`config.mk`:
```
export PLATFORM = ihp-sg13g2
export DESIGN_NAME = ram_dma_engine_flat
export DESIGN_NICKNAME = d
export VERILOG_FILES = /design/src/rtl/ram_dma_pkg.sv /design/src/rtl/ram_dma_engine_if.sv /design/src/rtl/ram_dma_engine.sv /design/src/flat_wrapper.sv
export SDC_FILE = /design/constraint.sdc
export NUM_CORES = 1
export LEC_CHECK = 0
export BUFFER_PORTS_ARGS = -buffer_cell sg13g2_buf_2
export CORE_MARGIN = 18
export CORE_UTILIZATION = 40
export DETAILED_ROUTE_END_ITERATION = 10
export GPL_ROUTABILITY_DRIVEN = 1
export PLACE_DENSITY = 0.59
export SYNTH_ARGS = -nofsm -noshare
export SYNTH_HDL_FRONTEND = slang
export SYNTH_SLANG_ARGS = --single-unit
```
`constraint.sdc`:
```
create_clock -name clk -period 2.4 [get_ports clk]
set_input_delay 0.24 -clock clk [delete_from_list [all_inputs] [get_ports clk]]
set_output_delay 0.24 -clock clk [all_outputs]
set_load 0.05 [all_outputs]
```
`src/rtl/ram_dma_pkg.sv`:
```
// rtl/ram_dma_pkg.sv - shared state and mode encodings for the RAM DMA engine
package ram_dma_pkg;

  typedef enum logic [2:0] {
    ST_IDLE   = 3'd0,
    ST_READ   = 3'd1,
    ST_WRITE  = 3'd2,
    ST_FILL   = 3'd3,
    ST_FINISH = 3'd4
  } state_e;

  localparam logic MODE_COPY = 1'b0;
  localparam logic MODE_FILL = 1'b1;

endpackage

```
`src/rtl/ram_dma_engine_if.sv`:
```
// rtl/ram_dma_engine_if.sv - control handshake and RAM port B bundle for the DMA engine
interface ram_dma_engine_if #(
  parameter int DATA_WIDTH = 8,
  parameter int ADDR_WIDTH = 16
);

  logic                  start;
  logic                  mode;
  logic [ADDR_WIDTH-1:0] src_addr;
  logic [ADDR_WIDTH-1:0] dst_addr;
  logic [ADDR_WIDTH-1:0] length;
  logic [DATA_WIDTH-1:0] fill_value;
  logic                  busy;
  logic                  done;
  logic                  ram_we;
  logic [ADDR_WIDTH-1:0] ram_addr;
  logic [DATA_WIDTH-1:0] ram_di;
  logic [DATA_WIDTH-1:0] ram_do;

  // The engine is the bus master towards the RAM port.
  modport master (
    input  start, mode, src_addr, dst_addr, length, fill_value, ram_do,
    output busy, done, ram_we, ram_addr, ram_di
  );

  modport slave (
    output start, mode, src_addr, dst_addr, length, fill_value, ram_do,
    input  busy, done, ram_we, ram_addr, ram_di
  );

endinterface

```
`src/rtl/ram_dma_engine.sv`:
```
// rtl/ram_dma_engine.sv - byte copy/fill engine driving port B of the dual-port RAM
module ram_dma_engine
  import ram_dma_pkg::*;
#(
  parameter int DATA_WIDTH = 8,
  parameter int ADDR_WIDTH = 16
) (
  input  logic              clk,
  input  logic              rst,
  ram_dma_engine_if.master  bus
);

  localparam logic [ADDR_WIDTH-1:0] ONE = ADDR_WIDTH'(1);

  state_e                state_q, state_d;
  logic [ADDR_WIDTH-1:0] src_q, src_d;
  logic [ADDR_WIDTH-1:0] dst_q, dst_d;
  logic [ADDR_WIDTH-1:0] cnt_q, cnt_d;
  logic                  busy_q, busy_d;
  logic                  done_q, done_d;
  logic                  ram_we_q, ram_we_d;
  logic [ADDR_WIDTH-1:0] ram_addr_q, ram_addr_d;
  logic [DATA_WIDTH-1:0] ram_di_q, ram_di_d;

  // Outputs are computed for the state being entered so they leave the flops aligned.
  always_comb begin
    state_d    = state_q;
    src_d      = src_q;
    dst_d      = dst_q;
    cnt_d      = cnt_q;
    busy_d     = 1'b0;
    done_d     = 1'b0;
    ram_we_d   = 1'b0;
    ram_addr_d = ram_addr_q;
    ram_di_d   = ram_di_q;
    case (state_q)
      ST_IDLE: begin
        if (bus.start) begin
          src_d = bus.src_addr;
          dst_d = bus.dst_addr;
          cnt_d = bus.length;
          if (bus.length == '0) begin
            state_d = ST_FINISH;
            done_d  = 1'b1;
          end else if (bus.mode == MODE_FILL) begin
            state_d    = ST_FILL;
            busy_d     = 1'b1;
            ram_we_d   = 1'b1;
            ram_addr_d = bus.dst_addr;
            ram_di_d   = bus.fill_value;
          end else begin
            state_d    = ST_READ;
            busy_d     = 1'b1;
            ram_addr_d = bus.src_addr;
          end
        end
      end
      ST_READ: begin
        state_d    = ST_WRITE;
        busy_d     = 1'b1;
        ram_we_d   = 1'b1;
        ram_addr_d = dst_q;
      end
      ST_WRITE: begin
        src_d    = src_q + ONE;
        dst_d    = dst_q + ONE;
        cnt_d    = cnt_q - ONE;
        ram_di_d = bus.ram_do;
        if (cnt_q == ONE) begin
          state_d = ST_FINISH;
          done_d  = 1'b1;
        end else begin
          state_d    = ST_READ;
          busy_d     = 1'b1;
          ram_addr_d = src_q + ONE;
        end
      end
      ST_FILL: begin
        dst_d = dst_q + ONE;
        cnt_d = cnt_q - ONE;
        if (cnt_q == ONE) begin
          state_d = ST_FINISH;
          done_d  = 1'b1;
        end else begin
          busy_d     = 1'b1;
          ram_we_d   = 1'b1;
          ram_addr_d = dst_q + ONE;
        end
      end
      ST_FINISH: state_d = ST_IDLE;
      default:   state_d = ST_IDLE;
    endcase
  end

  always_ff @(posedge clk or posedge rst) begin
    if (rst) begin
      state_q    <= ST_IDLE;
      src_q      <= '0;
      dst_q      <= '0;
      cnt_q      <= '0;
      busy_q     <= 1'b0;
      done_q     <= 1'b0;
      ram_we_q   <= 1'b0;
      ram_addr_q <= '0;
      ram_di_q   <= '0;
    end else begin
      state_q    <= state_d;
      src_q      <= src_d;
      dst_q      <= dst_d;
      cnt_q      <= cnt_d;
      busy_q     <= busy_d;
      done_q     <= done_d;
      ram_we_q   <= ram_we_d;
      ram_addr_q <= ram_addr_d;
      ram_di_q   <= ram_di_d;
    end
  end

  assign bus.busy     = busy_q;
  assign bus.done     = done_q;
  assign bus.ram_we   = ram_we_q;
  assign bus.ram_addr = ram_addr_q;
  // Copy data bypasses the engine's flops: the RAM output register already provides the stage.
  assign bus.ram_di   = (state_q == ST_WRITE) ? bus.ram_do : ram_di_q;

endmodule

```
`src/flat_wrapper.sv`:
```
// flat-port wrapper written by rule: the top's interface ports become plain ports
module ram_dma_engine_flat import ram_dma_pkg::*;
#(
  parameter int DATA_WIDTH = 8,
  parameter int ADDR_WIDTH = 16
)
  (clk, rst, bus_start, bus_mode, bus_src_addr, bus_dst_addr, bus_length, bus_fill_value, bus_ram_do, bus_busy, bus_done, bus_ram_we, bus_ram_addr, bus_ram_di);
  ram_dma_engine_if #(.DATA_WIDTH(DATA_WIDTH), .ADDR_WIDTH(ADDR_WIDTH)) bus_i ();
  input  logic clk;
  input  logic rst;
  input wire logic [$bits(bus_i.start)-1:0] bus_start;
  input wire logic [$bits(bus_i.mode)-1:0] bus_mode;
  input wire logic [$bits(bus_i.src_addr)-1:0] bus_src_addr;
  input wire logic [$bits(bus_i.dst_addr)-1:0] bus_dst_addr;
  input wire logic [$bits(bus_i.length)-1:0] bus_length;
  input wire logic [$bits(bus_i.fill_value)-1:0] bus_fill_value;
  input wire logic [$bits(bus_i.ram_do)-1:0] bus_ram_do;
  output wire logic [$bits(bus_i.busy)-1:0] bus_busy;
  output wire logic [$bits(bus_i.done)-1:0] bus_done;
  output wire logic [$bits(bus_i.ram_we)-1:0] bus_ram_we;
  output wire logic [$bits(bus_i.ram_addr)-1:0] bus_ram_addr;
  output wire logic [$bits(bus_i.ram_di)-1:0] bus_ram_di;
  assign bus_i.start = bus_start;
  assign bus_i.mode = bus_mode;
  assign bus_i.src_addr = bus_src_addr;
  assign bus_i.dst_addr = bus_dst_addr;
  assign bus_i.length = bus_length;
  assign bus_i.fill_value = bus_fill_value;
  assign bus_i.ram_do = bus_ram_do;
  assign bus_busy = bus_i.busy;
  assign bus_done = bus_i.done;
  assign bus_ram_we = bus_i.ram_we;
  assign bus_ram_addr = bus_i.ram_addr;
  assign bus_ram_di = bus_i.ram_di;
  ram_dma_engine #(.DATA_WIDTH(DATA_WIDTH), .ADDR_WIDTH(ADDR_WIDTH)) u_core (.clk(clk), .rst(rst), .bus(bus_i));
endmodule
```
== Yosys cells after proc, flatten, opt, wreduce, memory -nomap -nowiden ==
Index checks and enable logic that the tools add are counted.
Operators by class
  muxes and demuxes: 35
  reductions and logical operators: 11
  multiply operators: 0
  bitwise logic cells: 0
  equal/unequal tests: 10
  $lt $le $gt $ge: 0
  shifts and indexed selects: 0
  $add $sub $neg: 3
  divide/modulo/power cells: 0
Operator list (number)
  $mux 16: 8
  $pmux 16 s2: 3
  $pmux 16 s4: 1
  $add 16x1->16 const B: 2
  $mux 8: 4
  $eq 16x1->1 const B: 1
  $logic_not 16->1: 1
  $pmux 8 s2: 1
  $sub 16x1->16 const B: 1
  $mux 3: 4
  $pmux 3 s4: 1
  $ne 2x2->1 const B: 5
  $mux 1: 9
  $eq 3x2->1 const B: 2
  $pmux 1 s3: 2
  $reduce_and 2->1: 3
  $reduce_and 5->1: 1
  $reduce_and 4->1: 1
  $reduce_bool 2->1: 2
  $reduce_bool 4->1: 1
  $eq 3x1->1 const B: 1
  $logic_not 3->1: 1
  $mux 2: 1
  $ne 2x1->1 const B: 1
  other kinds (2): 2
Storage, ports and cells
  memory bits (writable): 0
  memories kept: 0
  latch bits: 0
  word-level logic and storage cells: 68
  input bits: 68
  register bits: 78
  memory bits (read-only): 0
  output and inout port bits: 27

== Logic depth before layout (Yosys ltp) ==
Gate-level depths: netlist of the first run.
  depth after elaboration: 4
  depth in mapped cells: 9
  gate-level depth less buffers: 6

== Worst setup path before layout of the first run ==
OpenSTA, ideal clock, no wires.
  path kind: reg-to-output
  start: register u_core.state_q[0]
  end: output bus_ram_di[0]
  arrival: 1064 ps
  buffers on the path: 3
  required time: 2160 ps
  cell stages (with the launch flop): 7
  slack: 1096 ps
  cell sequence: dfrbpq_1 buf_2 nor2_2 and2_1 buf_1 buf_1 mux2_1
On the way
  word-level cells in the longest chain between the ends: 2
Ends and longest elaborated chain
  from (decl): line ram_dma_engine.sv:15  | state_e state_q, state_d;
  from (signal assigned): line ram_dma_engine.sv:107  | state_q <= state_d;
  $eq 3x2->1: line ram_dma_engine.sv:124  | assign bus.ram_di = (state_q == ST_WRITE) ? bus.ram_do : ram_di_q;
  $mux 8: line ram_dma_engine.sv:124
  to (decl): line flat_wrapper.sv:22  | output wire logic [$bits(bus_i.ram_di)-1:0] bus_ram_di;
Every way passes these cells.

== Worst setup path in the final report of the first run ==
  start: register u_core.state_q[0]
  end: output bus_ram_di[7]
Same word-level chain as after synthesis.

==> out/summary.txt, run 1 <==
Status: finished with violations
Failing checks: max-fanout violations
Layout cell share with drive strength beyond 1: 0.153
PortBufs: 94
Clk buf depth: 2
# IOs: 95
Switching share of power: 0.327
Final setup fails: 0
Layout Utilization: 0.476
Die Y: 190 µm
Area delta synth->final: 16.4%
Synth area leaders: dfrbpq_1, o21ai_1, mux2_1, a21oi_1, a22oi_1
DR DRC count: 0
Final wirelength: 22.7 mm
Post-synthesis area per instance: 14.5 µm²
Setup tns final: 0 ns
Mapped Cells: 656
Later-pin clock latency in the skew report: 0.30 ns
Post-synthesis sequential area ratio: 0.402
WL per Instance: 29.2 µm
Max Clk Rate: 0.543 GHz
Distinct cells, synth: 31
Post-cts hold buffer count: 0
Num Clock Sinks: 78
Worst min path class: input port to register
Core ar.: 23200 µm²
Clock Skew: 0.00784 ns
Fillers: 1395
Starting Density: 0.409
CTS buffer count: 17
Cell accounting for the most synthesized area: dfrbpq_1
Sw Pwr: 2.11 mW
DR vias/cell: 6.65
Peak supply drop: 4.56 mV
DP Wirelength: 18.4 mm
Crit path launch type: register
Max-fanout violation count: 1
Final hold vios: 0
Worst Setup End Kind: primary output
Tmin final: 1.84 ns
Yosys warns: 1
RSZ-0062 raised after global routing: no
CP arrival: 1.60 ns
Worst-Margin Slew: 0.573 ns
P_leak: 822 nW
Final Max Slew Viols: 0
Clock power frac: 0.221
Die W: 190 µm
Sequential fraction of design power: 0.455
Cts repair resizes: 0
Fin crit share: 0.767
#FFs+latches synth: 78
Global-route wire length before repair: 34.8 mm
Nets: 845
Final GP Congestion: 0.518
Initial antenna violation count: 0
Post-CTS Setup Inserts: 0
Total number of vias: 5169
Internal power: 4.36 mW
CTS Root Cell: buf_8
Worst-path fanout max: 8
PwrDens: 585 nW/µm²
DRT iter0 DRCs: 322
Final antenna-violating net count: 0
Reg clk slew, reported paths: 0.03 ns
H-tree depth: 4
Overflow after GRT: 0
Req. time, crit path: 2.16 ns
Vias in the first global route: 5167
Max cap viols: 0
Tapcell Cnt: 0
Total GRT Usage: 0.0842
Critical path class: register to primary output
Cell Area, Synth: 9500 µm²
Post-Syn Nets: 724
Drt pass-1 iters: 4
Synth top area share: 0.402
Logic gate share of total power: 0.324
Total die area: 36200 µm²
Rows: 40
CTS tree: done
Largest net degree at the start of global routing: 17
Slew headroom: 0.771
Diode count: 0
-- power groups by stage --
| stage | sequential [mW] | clock (mW) | combinational, mW |
|---|---|---|---|
| 2_1_floorplan | 2.99 | 0 | 1.51 |
| 3_3_place_gp | 2.94 | 0 | 2.06 |
| 3_5_place_dp | 2.96 | 0 | 2.10 |
| 4_1_cts | 2.94 | 1.45 | 2.10 |
| 5_1_grt | 3.01 | 1.50 | 2.30 |
| 6_report | 2.95 | 1.43 | 2.10 |
-- cell usage in the layout (no fill, tap or decap), types with 32 or more instances in the layout --
cell / n
buf_1: 70
mux2_1: 33
o21ai_1: 96
nand2_1: 44
nor2_1: 50
inv_1: 32
a22oi_1: 39
buf_2: 95
dfrbpq_1: 78
a21oi_1: 64
-- final cells by class --
cell class / instances / area (µm²) / area share
inverters: 30 / 163 / 0.0148
multi-input cells: 485 / 4950 / 0.447
clock inverters: 2 / 10.9 / 0.000984
flip-flops and latches: 78 / 3820 / 0.345
repair buffers: 165 / 1370 / 0.124
clock buffers: 17 / 749 / 0.0677
-- path summary, 6_finish.rpt --
path	endpoint	depth (start not counted)	from	slack, ns
setup / recovery	bus_ram_di[7]	7	u_core.state_q[0]	0.56
hold / removal	u_core.dst_q[0]	3	bus_dst_addr[0]	0.13
setup reg to reg	u_core.bus.ram_addr[7]	8	u_core.cnt_q[12]	0.73
hold reg to reg	u_core.cnt_q[13]	2	u_core.cnt_q[13]	0.28
max in group asynchronous	u_core.bus.ram_addr[0]	4	rst	1.50
min in group asynchronous	u_core.bus.ram_addr[12]	2	rst	0.33
-- state kept, by name, summed over array words and instances (netlist names) --
name	flops
u_core.bus.done	1
u_core.cnt_q	16
u_core.bus.ram_addr	16
u_core.bus.ram_we	1
u_core.bus.busy	1
u_core.dst_q	16
u_core.ram_di_q	8
u_core.state_q	3
u_core.src_q	16
-- logic make-up after synthesis --
logic type	count (synthesis)	share of synthesized area
flip-flops	78	0.402
AND/OR/NAND/NOR	212	0.199
AO/OA/AOI/OAI	215	0.220
multiplexers	33	0.0630
XOR/XNOR	25	0.0382
buffers and inverters	93	0.0775
-- synthesized netlist by cell type (all sizes together) --
cell	count
a221oi	9
dfrbpq	78
nand2	44
nor2	52
xnor2	18
and4	3
nor3	19
o21ai	96
xor2	7
and2	11
nor2b	5
a22oi	39
inv	30
nand4	14
nand3	24
nand3b	2
nand2b	15
nor4	16
buf	63
a21o	7
mux2	33
or2	5
and3	1
or3	1
a21oi	64
-- worst max-delay path, cell delays in order (launching register included) --
cell and delay, ns:
dfrbpq_1 0.25, nor2_2 0.15, and2_1 0.21, buf_1 0.16, buf_1 0.18, and2_1 0.14, a21o_1 0.08, buf_2 0.14
-- metal layers --
metal | track usage | vias to the layer above | wire, µm
Metal1 | - | 2625 | -
Metal2 | 0.206 | 2425 | 11700
Metal3 | 0.138 | 119 | 10300
Metal4 | 0.000496 | 0 | 706
Metal5 | 0 | - | 0
-- stage by stage --
step | cells | hold slack, ns | setup slack (ns) | total power, mW | instance area (µm²)
after floorplan | 656 | 0.261 | 0.598 | 4.50 | 9500
after global placement | 758 | 0.272 | 0.571 | 5.00 | 10300
after detailed placement | 758 | 0.276 | 0.575 | 5.05 | 10300
after CTS | 777 | 0.117 | 0.541 | 6.50 | 11100
after global routing | 777 | 0.112 | 0.423 | 6.81 | 11100
final | 777 | 0.129 | 0.559 | 6.47 | 11100
Note: power is estimated with default switching activity, not from simulation.
==> inputs of run 2 (changes only) <==
--- a/config.mk
+++ b/config.mk
@@ -10,7 +10,7 @@
 export CORE_UTILIZATION = 40
 export DETAILED_ROUTE_END_ITERATION = 10
 export GPL_ROUTABILITY_DRIVEN = 1
-export PLACE_DENSITY = 0.59
+export PLACE_DENSITY = 0.61
 export SYNTH_ARGS = -nofsm -noshare
 export SYNTH_HDL_FRONTEND = slang
 export SYNTH_SLANG_ARGS = --single-unit
==> constraint.sdc (replaced) <==
create_clock -name clk -period 1.6 [get_ports clk]
set_input_delay 0.16 -clock clk [delete_from_list [all_inputs] [get_ports clk]]
set_output_delay 0.16 -clock clk [all_outputs]
set_load 0.05 [all_outputs]
==> out/summary.txt, run 2 (same netlist as run 1, synthesis figures left out) <==
Status: finished with violations
Failing checks: max-fanout violations
Register area: 3820 µm² (unchanged)
Final Max Slew Viols: 0 (unchanged)
Worst min path class: input port to register
Worst Setup End Kind: register
CTS Root Cell: buf_8
Layout Cells excl Fill: 817 (+5.1%)
P_leak: 801 nW (-2.5%)
Final setup fails: 0 (unchanged)
Critical path class: register to register
H-tree depth: 4 (unchanged)
CTS buffer count: 17 (unchanged)
Vias in the first global route: 5303 (+2.6%)
Area delta synth->final: 20.4%
Die W: 190 µm (unchanged)
Final hold vios: 0 (unchanged)
Drt pass-1 iters: 4 (unchanged)
Peak supply drop: 12.0 mV (+160%)
Clk buf depth: 2 (unchanged)
Num Clock Sinks: 78 (unchanged)
Starting Density: 0.409 (unchanged)
CP arrival: 1.68 ns (+0.08 ns)
Crit path launch type: register
DR vias/cell: 6.59 (-0.96%)
Req. time, crit path: 1.79 ns (-0.37 ns)
# IOs: 95 (unchanged)
Fin crit share: 0.929
Total die area: 36200 µm² (unchanged)
Worst-path fanout max: 8 (unchanged)
R2R setup slack: 0.11 ns (-0.62 ns)
Layout cell share with drive strength beyond 1: 0.169 (+0.0158)
PwrDens: 863 nW/µm² (+47%)
Placed cell count: 790 (+4.2%)
Hold_ws: 0.0553 ns (-0.0740 ns)
Hold path endpoint: u_core.ram_di_q[5]
Max-fanout violation count: 1 (unchanged)
WL per Instance: 28.5 µm (-2.3%)
DRT iter0 DRCs: 340 (+5.6%)
Placed standard-cell area: 10600 µm² (+2.7%)
Final Cell Area: 11400 µm² (+3.4%)
Final antenna-violating net count: 0 (unchanged)
Hold Crit Depth: 3 (unchanged)
Pre-CTS setup slack: 0.0166 ns (-0.558 ns)
Global-route wire length before repair: 35.6 mm (+2.3%)
Fillers: 1386 (-0.65%)
Depth of the most critical reg-to-reg path: 6 (-2)
Nets: 885 (+4.7%)
Commonest non-fill, non-tap cell in the layout: buf_2
PortBufs: 94 (unchanged)
Multi-input logic area: 4960 µm² (+0.26%)
Overflow after GRT: 0 (unchanged)
Reg clk slew, reported paths: 0.03 ns (about the same)
CTS tree: done
DP Wirelength: 18.8 mm (+2.0%)
Most frequent cells in the layout: buf_2, o21ai_1, buf_1
Rows: 40 (unchanged)
Die Y: 190 µm (unchanged)
Slew headroom: 0.822 (+0.0504)
Max Clk Rate: 0.673 GHz
RR Endpoint: u_core.bus.ram_addr[4]
Worst hold start: bus_fill_value[5]
Final GP Congestion: 0.503 (-3.0%)
Initial antenna violation count: 0 (unchanged)
Tmin final: 1.49 ns
Largest net degree at the start of global routing: 17 (unchanged)
Later-pin clock latency in the skew report: 0.31 ns (about the same)
Diode count: 0 (unchanged)
Tapcell Cnt: 0 (unchanged)
Max cap viols: 0 (unchanged)
Final wirelength: 23.3 mm (+2.7%)
Core ar.: 23200 µm² (unchanged)
Total number of vias: 5383 (+4.1%)
Worst-Margin Slew: 0.447 ns (-0.126 ns)
DR DRC count: 0 (unchanged)
Total GRT Usage: 0.0871 (+0.00290)
Layout Utilization: 0.493 (+0.0164)
R2r startpoint: u_core.cnt_q[12]
Clock Skew: 0.0236 ns (+0.0157 ns)
Slack of the critical path: 0.114 ns (-0.446 ns)
run 2: how the worst max path moves through the flow:
stage	start	endpoint	slack [ns]	depth (start not counted)
2_1_floorplan	u_core.src_q[2]	u_core.bus.ram_addr[15]	0.32	8
3_3_place_gp	bus_length[2]	u_core.bus.ram_addr[14]	0.02	7
5_1_grt	u_core.cnt_q[12]	u_core.bus.ram_addr[4]	-0.003	6
6_report	u_core.cnt_q[12]	u_core.bus.ram_addr[4]	0.11	6
3_5_place_dp	bus_length[2]	u_core.bus.ram_addr[14]	0.02	7
4_1_cts	u_core.state_q[0]	bus_ram_di[2]	0.03	5
run 2: timing repair:
action                                 4_1_cts  5_1_grt
setup endpoints to repair                    5        7
pin swaps                                    0        3
hold buffers                                 0        3
endpoints found under the hold margin        0        3
setup buffers                                0        5
gates resized for setup                      2        1
run 2: per-stage QoR:
step	setup TNS, ns	power (mW)
6_report	0	9.87
5_1_grt	-0.00848	10.4
4_1_cts	0	9.88
3_5_place_dp	0	7.71
3_3_place_gp	0	7.62
2_1_floorplan	0	6.74
run 2: layout make-up:
type | instances | area share
clock buffers | 17 | 0.0655
clock inverters | 2 | 0.000951
repair buffers | 205 | 0.152
inverters | 30 | 0.0144
flip-flops and latches | 78 | 0.334
multi-input cells | 485 | 0.433
run 2: where the power goes:
part           internal [mW]  switching (mW)
Combinational           1.30            2.08
Clock                   1.50           0.638
Sequential              3.84           0.509
Total                   6.64            3.23
run 2: critical path, cell delays in order, from the launching register on:
cell and delay [ns]:
dfrbpq_1 0.21, or2_1 0.14, nor3_1 0.05, and4_1 0.14
a221oi_1 0.39, buf_1 0.25, mux2_1 0.19
run 2: routing by layer:
metal   GRT usage  routed length, µm  vias to the layer above
Metal1          -                  -                     2717
Metal2      0.219              11900                     2480
Metal3      0.138              10400                      186
Metal4          0                982                        0
Metal5          0                  0                        -
==> inputs of run 3 (changes only) <==
--- a/config.mk
+++ b/config.mk
@@ -8,6 +8,7 @@
 export BUFFER_PORTS_ARGS = -buffer_cell sg13g2_buf_2
 export CORE_MARGIN = 18
 export CORE_UTILIZATION = 40
+export CTS_CLUSTER_DIAMETER = 40
 export DETAILED_ROUTE_END_ITERATION = 10
 export GPL_ROUTABILITY_DRIVEN = 1
 export PLACE_DENSITY = 0.61
==> constraint.sdc (replaced) <==
create_clock -name clk -period 1.3 [get_ports clk]
set_input_delay 0.13 -clock clk [delete_from_list [all_inputs] [get_ports clk]]
set_output_delay 0.13 -clock clk [all_outputs]
set_load 0.05 [all_outputs]
==> out/summary.txt, run 3 (same netlist as run 1, synthesis figures left out) <==
Status: finished with violations
Failing checks: max-fanout violations, negative setup slack
Layout cell share with drive strength beyond 1: 0.234 (+0.0646)
Tapcell Cnt: 0 (unchanged)
Crit path launch type: register
R2r startpoint: u_core.dst_q[1]
Post-cts hold buffer count: 0 (unchanged)
Total die area: 36200 µm² (unchanged)
Nets: 963 (+8.8%)
Worst-Margin Slew: 0.278 ns (-0.169 ns)
Worst Setup End Kind: register
Pwr Total: 12.9 mW (+30%)
CTS Root Cell: buf_8
Drt pass-1 iters: 6 (+2)
PwrDens: 1030 nW/µm² (+20%)
Global-route wire length before repair: 37.5 mm (+5.3%)
Worst Path Buf+Inv: 0 (-1)
CTS tree: done
Final wirelength: 24.7 mm (+5.9%)
Critical path class: register to register
Vias in the first global route: 5657 (+6.7%)
Peak supply drop: 23.9 mV (+99%)
Final Max Slew Viols: 0 (unchanged)
Worst-path fanout max: 2 (-6)
Die W: 190 µm (unchanged)
Worst min path class: input port to register
Max-fanout violation count: 1 (unchanged)
Crit-path slowest cell: a221oi_1
Pre-CTS setup slack: -0.161 ns (-0.178 ns)
DP Wirelength: 19.8 mm (+5.1%)
Overflow after GRT: 0 (unchanged)
# IOs: 95 (unchanged)
H-tree depth: 4 (unchanged)
Rows: 40 (unchanged)
PortBufs: 94 (unchanged)
Worst hold start: bus_length[2]
Crit. Startpoint: u_core.dst_q[1]
Final GP Congestion: 0.512 (+1.9%)
Fin crit share: 1.04 (+0.115)
Clock Skew: 0.0105 ns (-0.0130 ns)
Area delta synth->final: 31.2%
Largest delay share family, worst path: simple AND/OR/NAND/NOR gates
Final hold vios: 0 (unchanged)
Core ar.: 23200 µm² (unchanged)
Req. time, crit path: 1.47 ns (-0.32 ns)
Later-pin clock latency in the skew report: 0.30 ns (about the same)
Setup tns final: -0.0593 ns (-0.0593 ns)
Tmin final: 1.36 ns (-0.130 ns)
Diode count: 0 (unchanged)
DR DRC count: 0 (unchanged)
Starting Density: 0.409 (unchanged)
Reg clk slew, reported paths: 0.03 ns (about the same)
Slew headroom: 0.889 (+0.0675)
Most frequent cells in the layout: buf_1, buf_2, o21ai_1
Slack of the critical path: -0.0564 ns (-0.170 ns)
P_leak: 749 nW (-6.5%)
RSZ-0062 raised after global routing: yes
Die Y: 190 µm (unchanged)
Largest net degree at the start of global routing: 17 (unchanged)
WL per Instance: 27.6 µm (-3.3%)
Total GRT Usage: 0.0910 (+0.00392)
CTS buffer count: 17 (unchanged)
Total number of vias: 5656 (+5.1%)
Max cap viols: 0 (unchanged)
Commonest non-fill, non-tap cell in the layout: buf_1
Clk buf depth: 2 (unchanged)
Num Clock Sinks: 78 (unchanged)
Initial antenna violation count: 0 (unchanged)
DRT iter0 DRCs: 375 (+10%)
CP arrival: 1.52 ns (-0.16 ns)
CP max stage delay: 0.23 ns (-0.16 ns)
Final antenna-violating net count: 0 (unchanged)
Final setup fails: 2 (+2)
Critical path cell sequence: nand3_1 > nor4_2 > nand4_1 > xnor2_1 > a221oi_1 > a21oi_1
Max Clk Rate: 0.737 GHz (+9.6%)
R2R setup slack: -0.06 ns (-0.17 ns)
DR vias/cell: 6.32 (-4.1%)
[run 3: repair_timing]
item,CTS,global route
setup buffers,9,28
pin swaps,4,33
setup endpoints to repair,13,65
resized for setup,21,55
hold endpoints to repair,0,0
[run 3: routing by layer]
| metal | vias to the layer above | wire length [µm] | share of wire | GRT usage |
|---|---|---|---|---|
| Metal1 | 2873 | - | - | - |
| Metal2 | 2593 | 12700 | 0.51 | 0.226 |
| Metal3 | 190 | 10900 | 0.44 | 0.145 |
| Metal4 | 0 | 1170 | 0.047 | 0.00248 |
| Metal5 | - | 0 | 0 | 0 |
[run 3: path summary, 6_finish.rpt]
check,endpoint,cells after the start
worst max-delay path,u_core.bus.ram_addr[15],6
min in group asynchronous,u_core.state_q[0],2
max in group asynchronous,u_core.src_q[8],4
worst max register to register,u_core.bus.ram_addr[15],6
worst min-delay path,u_core.cnt_q[2],3
worst min register to register,u_core.cnt_q[13],2
[run 3: final cells by class]
class                      count  area, µm²
sequential                    78       3840
fill                        1353      10800
clock buffer                  17        749
timing repair buffer         283       2620
inverter                      30        165
multi-input combinational    485       5080
clock inverter                 2       10.9
[run 3: worst register-to-register path, delay by kind of cell, from the launching register on]
family | cells | stage delay (ns)
AND/OR/NAND/NOR | 3 | 0.55
flip-flops | 1 | 0.19
AO/OA/AOI/OAI | 2 | 0.35
XOR/XNOR | 1 | 0.13
[run 3: power by group]
| group | total (mW) | switching, mW | internal [mW] |
|---|---|---|---|
| Sequential | 5.21 | 0.469 | 4.74 |
| Combinational | 5.01 | 2.94 | 2.07 |
| Clock | 2.64 | 0.795 | 1.84 |
| Total | 12.9 | 4.20 | 8.66 |
[run 3: stage by stage]
stage | cells | hold WS, ns | util | instance area (µm²)
floorplan | 656 | 0.235 | - | 9510
global placement | 840 | 0.277 | 0.478 | 11100
detailed placement | 840 | 0.276 | 0.478 | 11100
CTS | 868 | 0.00763 | 0.517 | 12000
global route | 895 | 0.0169 | 0.537 | 12500
finish | 895 | 0.0258 | 0.537 | 12500
